File: config.mk
export PLATFORM = ihp-sg13g2
export DESIGN_NAME = vespa_dft_pulse_seq
export DESIGN_NICKNAME = d
export VERILOG_FILES = /design/src/rtl/vespa_dft_pkg.sv /design/src/rtl/vespa_dft_phase_cnt.sv /design/src/rtl/vespa_dft_pulse_seq.sv
export SDC_FILE = /design/constraint.sdc
export NUM_CORES = 1
export LEC_CHECK = 0
export ABC_AREA = 1
export ABC_CLOCK_PERIOD_IN_PS = 2380
export BUFFER_PORTS_ARGS = -buffer_cell sg13g2_buf_2
export CORE_AREA = 20 20 110 148
export DETAILED_ROUTE_END_ITERATION = 8
export DIE_AREA = 0 0 130 168
export GPL_TIMING_DRIVEN = 1
export HOLD_SLACK_MARGIN = 0.02
export PLACE_DENSITY = 0.68
export SLEW_MARGIN = 15
export SYNTH_ARGS = -nofsm -noshare
export SYNTH_HDL_FRONTEND = slang
export SYNTH_SLANG_ARGS = --single-unit
File: constraint.sdc
create_clock -name clk -period 2.38 [get_ports clk]
set_input_delay 0.238 -clock clk [delete_from_list [all_inputs] [get_ports clk]]
set_output_delay 0.238 -clock clk [all_outputs]
set_load 0.02 [all_outputs]
File: src/rtl/vespa_dft_pkg.sv
// Shared types and constants for the VESPA DFT pulse sequencer.
// Includes the FSM state encoding, feedback sample levels and the burst configuration record.
package vespa_dft_pkg;

    typedef enum logic [2:0] {
        IDLE = 3'd0,
        ARM  = 3'd1,
        HIGH = 3'd2,
        LOW  = 3'd3,
        DONE = 3'd4
    } state_t;

    localparam int unsigned DFT_WID_W = 8;
    localparam int unsigned DFT_CNT_W = 8;

    // Expected generator level on the last cycle of each phase.
    // The high sample only means something once the pulse has had two cycles to propagate.
    localparam logic        CHK_HIGH_LEVEL = 1'b1;
    localparam logic        CHK_LOW_LEVEL  = 1'b0;
    localparam int unsigned CHK_MIN_WIDTH  = 2;

    typedef struct packed {
        logic [DFT_WID_W-1:0] width;
        logic [DFT_WID_W-1:0] gap;
        logic [DFT_CNT_W-1:0] count;
    } cfg_t;

endpackage

File: src/rtl/vespa_dft_phase_cnt.sv
// Loadable down-counter timing the HIGH and LOW phases.
// The zero flag marks the last cycle of the current phase.
module vespa_dft_phase_cnt
    import vespa_dft_pkg::*;
#(
    parameter int W = DFT_WID_W
) (
    input  logic         clk,
    input  logic         rst,
    input  logic         load,
    input  logic [W-1:0] load_val,
    input  logic         en,
    output logic         zero
);

    logic [W-1:0] cnt_r;

    // Load on phase entry, otherwise count down and hold at zero.
    always_ff @(posedge clk or posedge rst) begin
        if (rst) begin
            cnt_r <= {W{1'b0}};
        end else if (load) begin
            cnt_r <= load_val;
        end else if (en && (cnt_r != {W{1'b0}})) begin
            cnt_r <= cnt_r - {{(W-1){1'b0}}, 1'b1};
        end
    end

    assign zero = (cnt_r == {W{1'b0}});

endmodule

File: src/rtl/vespa_dft_pulse_seq.sv
// Burst sequencer for the VESPA DFT pulse generator.
// Drives start/stop for N pulses of width W and gap G, and checks the fed-back pulse.
module vespa_dft_pulse_seq
    import vespa_dft_pkg::*;
#(
    parameter int WID_W  = DFT_WID_W,
    parameter int CNT_W  = DFT_CNT_W,
    parameter int CHK_EN = 1
) (
    input  logic             clk,
    input  logic             rst,
    input  logic             cfg_valid,
    output logic             cfg_ready,
    input  logic [WID_W-1:0] cfg_width,
    input  logic [WID_W-1:0] cfg_gap,
    input  logic [CNT_W-1:0] cfg_count,
    input  logic             abort,
    output logic             start,
    output logic             stop,
    input  logic             pulse_fb,
    output logic             busy,
    output logic             done,
    output logic             aborted,
    output logic             err_o,
    output logic [CNT_W-1:0] pulses_done
);

    localparam logic [WID_W-1:0] W_ONE = {{(WID_W-1){1'b0}}, 1'b1};

    state_t           state_r, next_state_s;
    logic [WID_W-1:0] w_r, g_r;
    logic [CNT_W-1:0] n_r, pulses_done_r;
    logic             start_r, stop_r, cfg_ready_r, busy_r, done_r, aborted_r, err_r;
    logic             accept_s, abort_s, last_pulse_s, phase_last_s, chk_fail_s;
    logic             load_s;
    logic [WID_W-1:0] load_val_s;

    assign accept_s     = cfg_valid && cfg_ready_r;
    assign abort_s      = abort && ((state_r == ARM) || (state_r == HIGH) || (state_r == LOW));
    assign last_pulse_s = (({1'b0, pulses_done_r} + {{CNT_W{1'b0}}, 1'b1}) == {1'b0, n_r});

    vespa_dft_phase_cnt #(.W(WID_W)) u_phase_cnt (
        .clk      (clk),
        .rst      (rst),
        .load     (load_s),
        .load_val (load_val_s),
        .en       (1'b1),
        .zero     (phase_last_s)
    );

    // Next-state selection; abort always wins over phase completion.
    always_comb begin
        next_state_s = state_r;
        case (state_r)
            IDLE: begin
                if (accept_s) begin
                    next_state_s = (cfg_count == {CNT_W{1'b0}}) ? DONE : ARM;
                end else begin
                    next_state_s = IDLE;
                end
            end
            ARM:  next_state_s = abort_s ? DONE : HIGH;
            HIGH: begin
                if (abort_s) begin
                    next_state_s = DONE;
                end else if (phase_last_s) begin
                    next_state_s = last_pulse_s ? DONE : LOW;
                end else begin
                    next_state_s = HIGH;
                end
            end
            LOW: begin
                if (abort_s) begin
                    next_state_s = DONE;
                end else if (phase_last_s) begin
                    next_state_s = HIGH;
                end else begin
                    next_state_s = LOW;
                end
            end
            DONE:    next_state_s = IDLE;
            default: next_state_s = IDLE;
        endcase
    end

    // Phase counter reload on entry to HIGH or LOW.
    always_comb begin
        load_s     = 1'b0;
        load_val_s = {WID_W{1'b0}};
        if ((next_state_s == HIGH) && (state_r != HIGH)) begin
            load_s     = 1'b1;
            load_val_s = w_r - W_ONE;
        end else if ((next_state_s == LOW) && (state_r != LOW)) begin
            load_s     = 1'b1;
            load_val_s = g_r - W_ONE;
        end else begin
            load_s     = 1'b0;
        end
    end

    // Feedback level check on the final cycle of each un-aborted phase.
    always_comb begin
        chk_fail_s = 1'b0;
        if ((CHK_EN != 0) && phase_last_s && !abort_s) begin
            case (state_r)
                HIGH:    chk_fail_s = (w_r >= WID_W'(CHK_MIN_WIDTH)) && (pulse_fb != CHK_HIGH_LEVEL);
                LOW:     chk_fail_s = (pulse_fb != CHK_LOW_LEVEL);
                default: chk_fail_s = 1'b0;
            endcase
        end else begin
            chk_fail_s = 1'b0;
        end
    end

    // State register.
    always_ff @(posedge clk or posedge rst) begin
        if (rst) begin
            state_r <= IDLE;
        end else begin
            state_r <= next_state_s;
        end
    end

    // Moore outputs registered from the next state so they line up with the state.
    always_ff @(posedge clk or posedge rst) begin
        if (rst) begin
            start_r     <= 1'b0;
            stop_r      <= 1'b1;
            cfg_ready_r <= 1'b1;
            busy_r      <= 1'b0;
            done_r      <= 1'b0;
        end else begin
            start_r     <= (next_state_s == HIGH);
            stop_r      <= !((next_state_s == ARM) || (next_state_s == HIGH));
            cfg_ready_r <= (next_state_s == IDLE);
            busy_r      <= (next_state_s != IDLE);
            done_r      <= (next_state_s == DONE);
        end
    end

    // Burst configuration, pulse counter and sticky status.
    always_ff @(posedge clk or posedge rst) begin
        if (rst) begin
            w_r           <= {WID_W{1'b0}};
            g_r           <= {WID_W{1'b0}};
            n_r           <= {CNT_W{1'b0}};
            pulses_done_r <= {CNT_W{1'b0}};
            aborted_r     <= 1'b0;
            err_r         <= 1'b0;
        end else if (accept_s) begin
            w_r           <= (cfg_width == {WID_W{1'b0}}) ? W_ONE : cfg_width;
            g_r           <= (cfg_gap == {WID_W{1'b0}}) ? W_ONE : cfg_gap;
            n_r           <= cfg_count;
            pulses_done_r <= {CNT_W{1'b0}};
            aborted_r     <= 1'b0;
            err_r         <= 1'b0;
        end else begin
            if (abort_s) begin
                aborted_r <= 1'b1;
            end
            if ((state_r == HIGH) && phase_last_s && !abort_s &&
                (pulses_done_r != {CNT_W{1'b1}})) begin
                pulses_done_r <= pulses_done_r + {{(CNT_W-1){1'b0}}, 1'b1};
            end
            if (chk_fail_s) begin
                err_r <= 1'b1;
            end
        end
    end

    assign start       = start_r;
    assign stop        = stop_r;
    assign cfg_ready   = cfg_ready_r;
    assign busy        = busy_r;
    assign done        = done_r;
    assign aborted     = aborted_r;
    assign err_o       = err_r;
    assign pulses_done = pulses_done_r;

endmodule

# Word level (Yosys, flattened, before mapping)
# Cells that the tools add are included.
dict set report totals {
  out_inout_bits 15
  ff_bits 50
  inputBits 29
}
dict set report classes {
  order_cmp 1
  n_addsub 5
  n_eq_ne 11
  mux 25
  n_reduce_logical 26
  bitwise 1
}
# operator count
set op_table {}
lappend op_table {{$mux 8} 8}
lappend op_table {{$logic_not 8->1} 4}
lappend op_table {{$sub 8x1->8 const B} 3}
lappend op_table {{$mux 3} 7}
lappend op_table {{$eq 3x2->1 const B} 4}
lappend op_table {{$pmux 3 s4} 1}
lappend op_table {{$add 8x1->9 const B} 1}
lappend op_table {{$eq 9x8->1} 1}
lappend op_table {{$logic_and 1x1->1} 9}
lappend op_table {{$add 8x1->8 const B} 1}
lappend op_table {{$ge 8x2->1 const B} 1}
lappend op_table {{$mux 1} 8}
lappend op_table {{$ne 8x8->1 const B} 1}
lappend op_table {{$reduce_bool 2->1} 4}
lappend op_table {{$reduce_bool 8->1} 1}
lappend op_table {{$eq 3x1->1 const B} 2}
lappend op_table {{$logic_not 3->1} 2}
lappend op_table {{$ne 3x2->1 const B} 2}
lappend op_table {{$eq 3x3->1 const B} 1}
lappend op_table {{$logic_or 1x1->1} 3}
lappend op_table {{$reduce_bool 3->1} 1}
lappend op_table {{$logic_not 1->1} 2}
lappend op_table {{$pmux 1 s2} 1}
lappend op_table {{$not 1->1} 1}

# Longest topological paths before layout
# Gate-level depths: netlist of the first run.
dict set report logic_depth {
  word_depth 11
  depth_mapped 17
  ltp_nobuf 15
}

# Modules after synthesis
# From an unflattened synthesis of the first run, not the netlist that was laid out.
dict set report hier_totals {
  hier_cells 378
  hier_area_um2 5129.3
}
# module cells_per_inst instances seq_area_each_um2 area_per_inst_um2
set by_module_without_submodules {}
lappend by_module_without_submodules {vespa_dft_pulse_seq 300 1 2008.5 4162.2}
lappend by_module_without_submodules {vespa_dft_phase_cnt 78 1 391.9 967.1}

# Worst setup path before layout of the first run
# OpenSTA, ideal clock, no wires.
dict set report synth_timing {
  path_type {register -> register}
  from {reg pulses_done_r[0], in the netlist pulses_done[0]}
  to {reg u_phase_cnt.cnt_r[7]}
  arrival_ns 1.429
  path_buffers 2
  setup_ns 0.120
  stages_incl_launch_ff 16
  path_slack_ns 0.831
  cell_sequence {dfrbpq_1 > nand3_1 > nor2_2 > nand3_1 > nand2_1 > nand2_2 > nand2_1 > nand2_1 > nor2_2 > nand2_1 > nand2_2 > nand4_1 > buf_4 > buf_8 > o21ai_1 > nand2b_1}
}
dict set report synth_via {
  elab_chain_cells 11
  word_cells_on_any_way 16
  cone_classes {add/sub: 1; eq/ne: 3; mux: 9; reduce/logical: 3}
}
# element line
set synth_lines {}
lappend synth_lines {{start, declared} vespa_dft_pulse_seq.sv:32} ;# logic [CNT_W-1:0] n_r, pulses_done_r;
lappend synth_lines {{start signal, assigned} vespa_dft_pulse_seq.sv:147} ;# pulses_done_r <= {CNT_W{1'b0}};
lappend synth_lines {{start signal, assigned} vespa_dft_pulse_seq.sv:154} ;# pulses_done_r <= {CNT_W{1'b0}};
lappend synth_lines {{start signal, assigned} vespa_dft_pulse_seq.sv:163} ;# pulses_done_r <= pulses_done_r + {{(CNT_W-1){1'b0}}, 1'b1};
lappend synth_lines {{$add 8x1->9 (*)} vespa_dft_pulse_seq.sv:40} ;# assign last_pulse_s = (({1'b0, pulses_done_r} + {{CNT_W{1'b0}}, 1'b1}) == {1'b0, n_r});
lappend synth_lines {{$eq 9x8->1 (*)} vespa_dft_pulse_seq.sv:40}
lappend synth_lines {{$mux 3 (*)} vespa_dft_pulse_seq.sv:67} ;# next_state_s = last_pulse_s ? DONE : LOW;
lappend synth_lines {{$mux 3 (*)} vespa_dft_pulse_seq.sv:66} ;# end else if (phase_last_s) begin
lappend synth_lines {{$mux 3 (*)} vespa_dft_pulse_seq.sv:64} ;# if (abort_s) begin
lappend synth_lines {{$pmux 3 s4 (*)} vespa_dft_pulse_seq.sv:54} ;# case (state_r)
lappend synth_lines {{$eq 3x2->1} vespa_dft_pulse_seq.sv:93} ;# end else if ((next_state_s == LOW) && (state_r != LOW)) begin
lappend synth_lines {{$logic_and 1x1->1} vespa_dft_pulse_seq.sv:93}
lappend synth_lines {{$mux 8 or $mux 1 (tied branches)} vespa_dft_pulse_seq.sv:93}
lappend synth_lines {{$mux 8 or $mux 1 (tied branches)} vespa_dft_pulse_seq.sv:90} ;# if ((next_state_s == HIGH) && (state_r != HIGH)) begin
lappend synth_lines {{$mux 8 or $reduce_bool 2->1 (tied branches)} -}
lappend synth_lines {{end signal, assigned} vespa_dft_phase_cnt.sv:21} ;# cnt_r <= {W{1'b0}};
lappend synth_lines {{end signal, assigned} vespa_dft_phase_cnt.sv:23} ;# cnt_r <= load_val;
lappend synth_lines {{end signal, assigned} vespa_dft_phase_cnt.sv:25} ;# cnt_r <= cnt_r - {{(W-1){1'b0}}, 1'b1};
lappend synth_lines {{end, declared} vespa_dft_phase_cnt.sv:16} ;# logic [W-1:0] cnt_r;
# Mark *: on every way between the ends. The rest lies on a longest branch, timed or not.
# A chain may end at the register's enable or synchronous reset.

# Final worst setup path of the first run
dict set report layout_timing {
  from {reg pulses_done_r[0], in the netlist pulses_done[0]}
  to {reg u_phase_cnt.cnt_r[3]}
}
# Same word-level chain as after synthesis.

==> results of run 1 <==
[area by class of cell]
cell class,instances,area share
clock inverter,7,0.00691
timing repair buffer,59,0.0922
inverter,56,0.0553
sequential,49,0.435
clock buffer,9,0.0237
multi-input combinational,232,0.386
[where the power goes]
| group | switching, uW | internal [uW] | total [uW] |
|---|---|---|---|
| Clock | 180 | 148 | 329 |
| Combinational | 414 | 376 | 790 |
| Sequential | 138 | 1560 | 1700 |
| Total | 732 | 2090 | 2820 |
[Yosys cell counts (all sizes together)]
cell,n,area (um2)
nand2,72,533
inv,56,305
dfrbpq,49,2400
nor2,28,229
o21ai,28,254
nand3,22,200
nor2b,19,180
a21oi,15,136
xnor2,11,160
buf,8,83.5
nor3,8,72.6
nand4,6,65.3
mux2,5,90.7
nand2b,5,45.4
xor2,4,58.1
nor4,3,32.7
a21o,2,25.4
nand3b,2,25.4
a22oi,1,10.8
or3,1,12.7
[per-stage QoR]
stage / util / cell area, um2 / setup slack, ns
floorplan: - / 4920 / 0.831
global placement: 0.477 / 5340 / 0.617
detailed placement: 0.477 / 5340 / 0.565
CTS: 0.492 / 5510 / 0.558
global route: 0.492 / 5510 / 0.282
finish: 0.492 / 5510 / 0.545
[logic make-up (layout without fill, tap and decap cells)]
kind of cell | Yosys count | count (layout) | synth area share
AOI/OAI and AO/OA | 46 | 46 | 0.0867
xor gates and xnor gates | 15 | 15 | 0.0443
buffers and inverters | 64 | 131 | 0.0789
DFF | 49 | 49 | 0.488
muxes | 5 | 5 | 0.0184
and+or+nand+nor | 166 | 166 | 0.284
[worst paths after layout]
path	from	cells after the start	endpoint	slack, ns
setup / recovery	pulses_done[0]	15	u_phase_cnt.cnt_r[3]	0.54
hold / removal	cfg_gap[6]	3	g_r[6]	0.19
setup reg to reg	pulses_done[0]	15	u_phase_cnt.cnt_r[3]	0.54
hold reg to reg	g_r[2]	2	g_r[2]	0.29
max in group asynchronous	rst	4	g_r[2]	1.44
min in group asynchronous	rst	2	u_phase_cnt.cnt_r[3]	0.39
[sequential cells by signal, summed over array words and instances, names as in the netlist]
name	count
g_r	8
n_r	8
pulses_done	8
u_phase_cnt.cnt_r	8
w_r	8
state_r	2
aborted	1
busy	1
cfg_ready	1
done	1
err_o	1
start	1
stop	1
[tightest hold or removal path, cell delays in order]
cell	delay (ns)
buf_2	0.06
nor2_1	0.06
a21oi_1	0.03
[per-layer routing]
layer	vias up	wire length (um)
Metal3	57	3130
Metal1	1266	-
Metal5	-	0
Metal4	0	337
Metal2	991	4770
==> results.ini, run 1 <==
[outcome]
status = completed

[clock_network]
cts.repair.resized = 0
cts_hold_buf = 0
cts_tree = done
cts.sink_count = 49
cts_made_buffers = 9
path_clk_slew_ns = 0.05
postCtsSetupBuffers = 0
clk_latency_ns = 0.23
htreeDepth = 3
cts_root_buf = buf_4
cts_buffer_depth = 2

[floorplan]
start_util = 0.439
rows = 33
dieWidth_um = 130
well_tap_count = 0
die-area_um2 = 21800
ios = 44
die_height_um = 168
coreArea_um2 = 11200

[synth]
ys_warn_count = 1
syn_avg_cell_area_um2 = 14.3
synth-seq-cells = 49
synth_nets = 374
synthCells = 345
ys_types = 26
syn_area_um2 = 4920
ys_seq_area_frac = 0.488

[global_route]
grt_max_degree = 9
grt_use_total = 0.0557
gr-usage-metal2 = 0.164
grt_antenna_before_repair = 0
use_metal3 = 0.0721
overflow = 0
use_metal4 = 0
grt_pass1_wl_um = 13400
grt_pass1_vias = 2219
busiest_layer = Metal2

[timing]
tightest_slew_ns = 0.276
timing.final.crit_share = 0.771
finalSetupViolCount = 0
timing.slew.headroom = 0.890
hold_viol_final = 0
timing.hold.ws_ns = 0.185
drv_fanout = 0
fmax_mhz = 545
fin_worst_skew_ns = 0.00570
drv_slew = 0
final.setup.tns_ns = 0
rsz0062_at_grt = false
finalCriticalPeriod_ns = 1.84

[critical_path]
endpoint_kind = flop
cp_common_cell = nand2_1
critical_path.top_delay_family = simple AND/OR/NAND/NOR gates
critical_path.max_fanout = 8
required_ns = 2.50
crit_chain = nand3_1 -> nor2_2 -> nand3_1 -> nand2_1 -> nand2_1 -> nand2_1 -> nand2_1 -> nor2_2 -> nand2_1 -> nand2_2 -> buf_1 -> inv_1 -> o21ai_1 -> nor2b_1 -> a21oi_1
worst-path-buf-inv = 2
cpMaxStageDelayCell = dfrbpq_1
worstPathArrival_ns = 1.95
max_stage_delay_ns = 0.24
critical_path_class = flop to flop
critPathLaunchType = flop

[power_and_ir_drop]
cellLeakagePower_uw = 0.373
peakVddDrop_mv = 4.03
power.density_nw_per_um2 = 512
total_power_uw = 2820

[placed_design]
place_inst = 396
hpwlAfterDp_um = 6630
finalWeightedCongestion = 0.500
io_buffers = 43

[finish]
seq_area_um2 = 2400
drive_gt1_frac = 0.158
fin_cells = 412
syn_to_final_growth_pct = 12.1
most-common-layout-cells = nand2_1, inv_1, dfrbpq_1
final_common_cell = nand2_1
final_nets = 436
diodes = 0
fillers = 695
multiInputGateArea_um2 = 2130

[drt]
routed_via_density = 5.62
ant_nets = 0
first_pass_iters = 4
post_drt_wl_per_cell_um = 20.0
post-route-drc-count = 0
vias = 2314
drtIter0Drc = 82
drt-total-wl_um = 8240

[worst_hold_path]
hold_path_class = input pin to flop

[job]
max-cap-violations = 0

(Power assumes the default switching activity.)
==> inputs of run 2 (changes only) <==
Settings changed: ABC_AREA 1 to 0, ABC_CLOCK_PERIOD_IN_PS 2380 to 1770, CORE_AREA 20 20 110 148 to 20 20 109 147, DIE_AREA 0 0 130 168 to 0 0 129 167.
Clock period 2.38 ns to 1.77 ns, I/O delays scaled along.
==> results.ini, run 2 <==
[placed_design]
hpwlAfterDp_um = 6980
place_area_um2 = 5260
place_inst = 328
io_buffers = 43
finalWeightedCongestion = 0.505

[synth]
netlist.area_leader.share = 0.500
synthCells = 271
synth_most_common_cell = dfrbpq_1
ys_top_cells_by_count = dfrbpq_1, mux2_1, nor2_1, o21ai_1, nor3_1
synth-seq-cells = 49
ys_seq_area_frac = 0.500
ys_warn_count = 1
syn_area_um2 = 4800
syn_avg_cell_area_um2 = 17.7
synth_nets = 300
synth_area_leaders = dfrbpq_1, mux2_1, xnor2_1
synth_ff_type = dfrbpq_1
ys_types = 30
yosys.area.top_type = dfrbpq_1

[power_and_ir_drop]
peakVddDrop_mv = 3.95
cellLeakagePower_uw = 0.354
p_sw_uw = 936
clkPwrFrac = 0.119
combPwrFrac = 0.252
internal-power_uw = 2800
swShare = 0.251
power.density_nw_per_um2 = 688
pwr-share-seq = 0.629

[drt]
vias = 2054
routed_via_density = 5.97
first_pass_iters = 4
drt-total-wl_um = 8560
post_drt_wl_per_cell_um = 24.9
post-route-drc-count = 0
ant_nets = 0
drtIter0Drc = 114

[timing]
drv_fanout = 0
timing.slew.headroom = 0.910
timing.final.crit_share = 0.880
drv_slew = 0
rsz0062_at_grt = false
hold_viol_final = 0
fin_worst_skew_ns = 0.00306
finalSetupViolCount = 0
finalCriticalPeriod_ns = 1.56
timing.hold.ws_ns = 0.136
fmax_mhz = 642
tightest_slew_ns = 0.225
final.setup.tns_ns = 0

[global_route]
grt_pass1_wl_um = 13500
grt_antenna_before_repair = 0
grt_pass1_vias = 2123
overflow = 0
grt_max_degree = 9
grt_use_total = 0.0572

[clock_network]
cts_buffer_depth = 2
clk_latency_ns = 0.23
cts_hold_buf = 0
postCtsSetupBuffers = 0
htreeDepth = 3
cts_made_buffers = 9
cts.sink_count = 49
cts_root_buf = buf_4
cts_tree = done
path_clk_slew_ns = 0.05
cts.repair.resized = 0

[critical_path]
crit_chain = nand3_1 -> buf_1 -> xor2_1 -> nand3b_1 -> a221oi_1 -> a21o_1 -> buf_1 -> o21ai_1
worstPathArrival_ns = 1.67
cp-startpoint = pulses_done[0]
cp_common_cell = buf_1
reg2reg_from = pulses_done[0]
critical_path.max_fanout = 8
max_stage_delay_ns = 0.25
critPathLaunchType = flop
critical_path_class = flop to flop
endpoint_kind = flop
required_ns = 1.88
cpMaxStageDelayCell = dfrbpq_1

[finish]
diodes = 0
finish.utilization = 0.505
final_common_cell = dfrbpq_1
multiInputGateArea_um2 = 2240
seq_area_um2 = 2400
fillers = 649
design_area_um2 = 5430
syn_to_final_growth_pct = 13.0
fin_cells = 344
most-common-layout-cells = dfrbpq_1, buf_2, mux2_1
drive_gt1_frac = 0.163
final_nets = 368

[floorplan]
ios = 44
die-area_um2 = 21500
die_height_um = 167
coreArea_um2 = 10700
start_util = 0.447
well_tap_count = 0
rows = 32
dieWidth_um = 129

[worst_hold_path]
hold_path_class = input pin to flop
min-delay-start = cfg_width[0]

[job]
max-cap-violations = 0

[outcome]
status = completed

==> run 2: path summary, 6_finish.rpt <==
check,endpoint,slack (ns),cells past startpoint
max,u_phase_cnt.cnt_r[6],0.21,8
min,w_r[0],0.14,3
max reg2reg,u_phase_cnt.cnt_r[6],0.21,8
min reg2reg,aborted,0.30,2
max in group asynchronous,state_r[1],1.12,4
min in group asynchronous,n_r[6],0.37,3
==> run 2: cells by family after synthesis <==
logic type / after synthesis / share of synthesized area
DFF: 49 / 0.500
AOI/OAI and AO/OA: 44 / 0.0880
xor gates and xnor gates: 23 / 0.0695
buffers and inverters: 20 / 0.0344
muxes: 26 / 0.0986
and+or+nand+nor: 109 / 0.210
==> run 2: layout make-up <==
| cell class | count | area share |
|---|---|---|
| clock inverter | 7 | 0.00702 |
| multi-input combinational | 202 | 0.412 |
| inverter | 10 | 0.0100 |
| clock buffer | 9 | 0.0241 |
| sequential | 49 | 0.442 |
| timing repair buffer | 67 | 0.104 |
==> run 2: power by group through the flow <==
stage / clock (uW) / sequential (uW) / combinational [uW]
after floorplan: 0 / 2300 / 742
after global placement: 0 / 2370 / 930
after detailed placement: 0 / 2380 / 944
after CTS: 460 / 2350 / 951
after global routing: 501 / 2390 / 1050
final: 446 / 2350 / 940
==> run 2: critical path, delay by kind of cell (launching register included) <==
kind,cells,cell delay (ns)
AOI/OAI and AO/OA,3,0.49
and+or+nand+nor,2,0.27
buffers and inverters,2,0.34
DFF,1,0.25
xor gates and xnor gates,1,0.09
==> run 2: stage by stage <==
| step | power (uW) | setup slack, ns |
|---|---|---|
| detailed placement | 3320 | 0.176 |
| floorplan | 3050 | 0.389 |
| global placement | 3300 | 0.279 |
| global route | 3940 | 0.0818 |
| CTS | 3770 | 0.188 |
| finish | 3730 | 0.212 |
==> run 2: layer usage <==
| layer | track usage | wire length, um |
|---|---|---|
| Metal4 | 0 | 341 |
| Metal3 | 0.0781 | 3040 |
| Metal5 | 0 | 0 |
| Metal2 | 0.158 | 5180 |
==> inputs of run 3 (changes only) <==
Settings changed: CORE_AREA 20 20 109 147 to 20 20 125 128, CTS_BUF_LIST set to sg13g2_buf_8, DIE_AREA 0 0 129 167 to 0 0 145 148.
==> results.ini, run 3 (synthesis gave the netlist of run 2 again) <==
[outcome]
status = completed

[clock_network]
cts.repair.resized = 0
cts_hold_buf = 0
cts.sink_count = 49
htreeDepth = 3
path_clk_slew_ns = 0.03
clk_latency_ns = 0.17
cts_root_buf = buf_8
postCtsSetupBuffers = 0
cts_made_buffers = 9
cts_buffer_depth = 2
cts_tree = done

[global_route]
overflow = 0
grt_max_degree = 9
grt_pass1_wl_um = 12900
grt_use_total = 0.0530
grt_pass1_vias = 2142
grt_antenna_before_repair = 0

[floorplan]
rows = 27
well_tap_count = 0
die_height_um = 148
start_util = 0.450
coreArea_um2 = 10700
dieWidth_um = 145
ios = 44
die-area_um2 = 21500

[critical_path]
critical_path.max_fanout = 8
worstPathArrival_ns = 1.59
endpoint_kind = flop
critical_path_class = flop to flop
critPathLaunchType = flop
required_ns = 1.82

[timing]
finalCriticalPeriod_ns = 1.54
drv_fanout = 0
drv_slew = 0
final.setup.tns_ns = 0
rsz0062_at_grt = false
tightest_slew_ns = 0.368
fmax_mhz = 648
finalSetupViolCount = 0
fin_worst_skew_ns = 0.00351
timing.hold.ws_ns = 0.193
timing.slew.headroom = 0.853
hold_viol_final = 0
timing.final.crit_share = 0.872

[placed_design]
hpwlAfterDp_um = 6500
finalWeightedCongestion = 0.553
io_buffers = 43

[finish]
final_common_cell = dfrbpq_1
final_nets = 365
syn_to_final_growth_pct = 14.2
most-common-layout-cells = dfrbpq_1, buf_2, mux2_1
diodes = 0
drive_gt1_frac = 0.164

[drt]
post_drt_wl_per_cell_um = 23.7
ant_nets = 0
drt-total-wl_um = 8080
first_pass_iters = 4
routed_via_density = 5.90
drtIter0Drc = 79
post-route-drc-count = 0
vias = 2011

[worst_hold_path]
hold_path_class = input pin to flop

[power_and_ir_drop]
power.density_nw_per_um2 = 720
peakVddDrop_mv = 7.47
cellLeakagePower_uw = 0.352

[job]
max-cap-violations = 0

run 3: changes by cell type in the layout (fill, tap and decap cells not counted), sizes merged:
cell	before	now
buf	76	73
run 3: area by class of cell:
type | count | area [um2]
Multi-Input combinational cell | 202 | 2240
Fill cell | 609 | 5190
Sequential cell | 49 | 2400
Clock buffer | 9 | 212
Timing Repair Buffer | 64 | 543
Inverter | 10 | 54.4
Clock inverter | 7 | 38.1
run 3: path summary, 6_finish.rpt:
kind / to / slack (ns) / cells after the start / startpoint
hold reg to reg: aborted / 0.28 / 2 / aborted
setup / recovery: u_phase_cnt.cnt_r[5] / 0.23 / 8 / pulses_done[0]
setup reg to reg: u_phase_cnt.cnt_r[5] / 0.23 / 8 / pulses_done[0]
min in group asynchronous: state_r[0] / 0.31 / 2 / rst
max in group asynchronous: u_phase_cnt.cnt_r[5] / 0.95 / 4 / rst
hold / removal: w_r[0] / 0.19 / 3 / cfg_width[0]
run 3: stage by stage:
step	area (um2)	instances	worst slack, ns	total power [uW]	util
finish	5480	341	0.227	3950	0.514
floorplan	4800	271	0.389	3050	-
detailed placement	5230	325	0.238	3310	0.490
CTS	5480	341	0.223	3980	0.514
global placement	5230	325	0.284	3290	0.490
global route	5480	341	0.0709	4160	0.514
run 3: worst max-delay path: stages, from the launching register on:
cell      delay [ns]
dfrbpq_1        0.24
nand3_1         0.16
buf_1           0.16
xor2_1          0.10
nand3b_1        0.10
a221oi_1        0.22
a21o_1          0.18
buf_1           0.17
o21ai_1         0.10
run 3: layer usage:
layer	routed length, um	GRT usage	share of wire
Metal5	0	0	0
Metal3	3880	0.0909	0.48
Metal4	60	0	0.0074
Metal2	4140	0.125	0.51
run 3: report_power, final:
part	internal (uW)	switching [uW]	total [uW]
Clock	386	278	664
Sequential	2090	255	2340
Combinational	520	426	946
Total	2990	959	3950
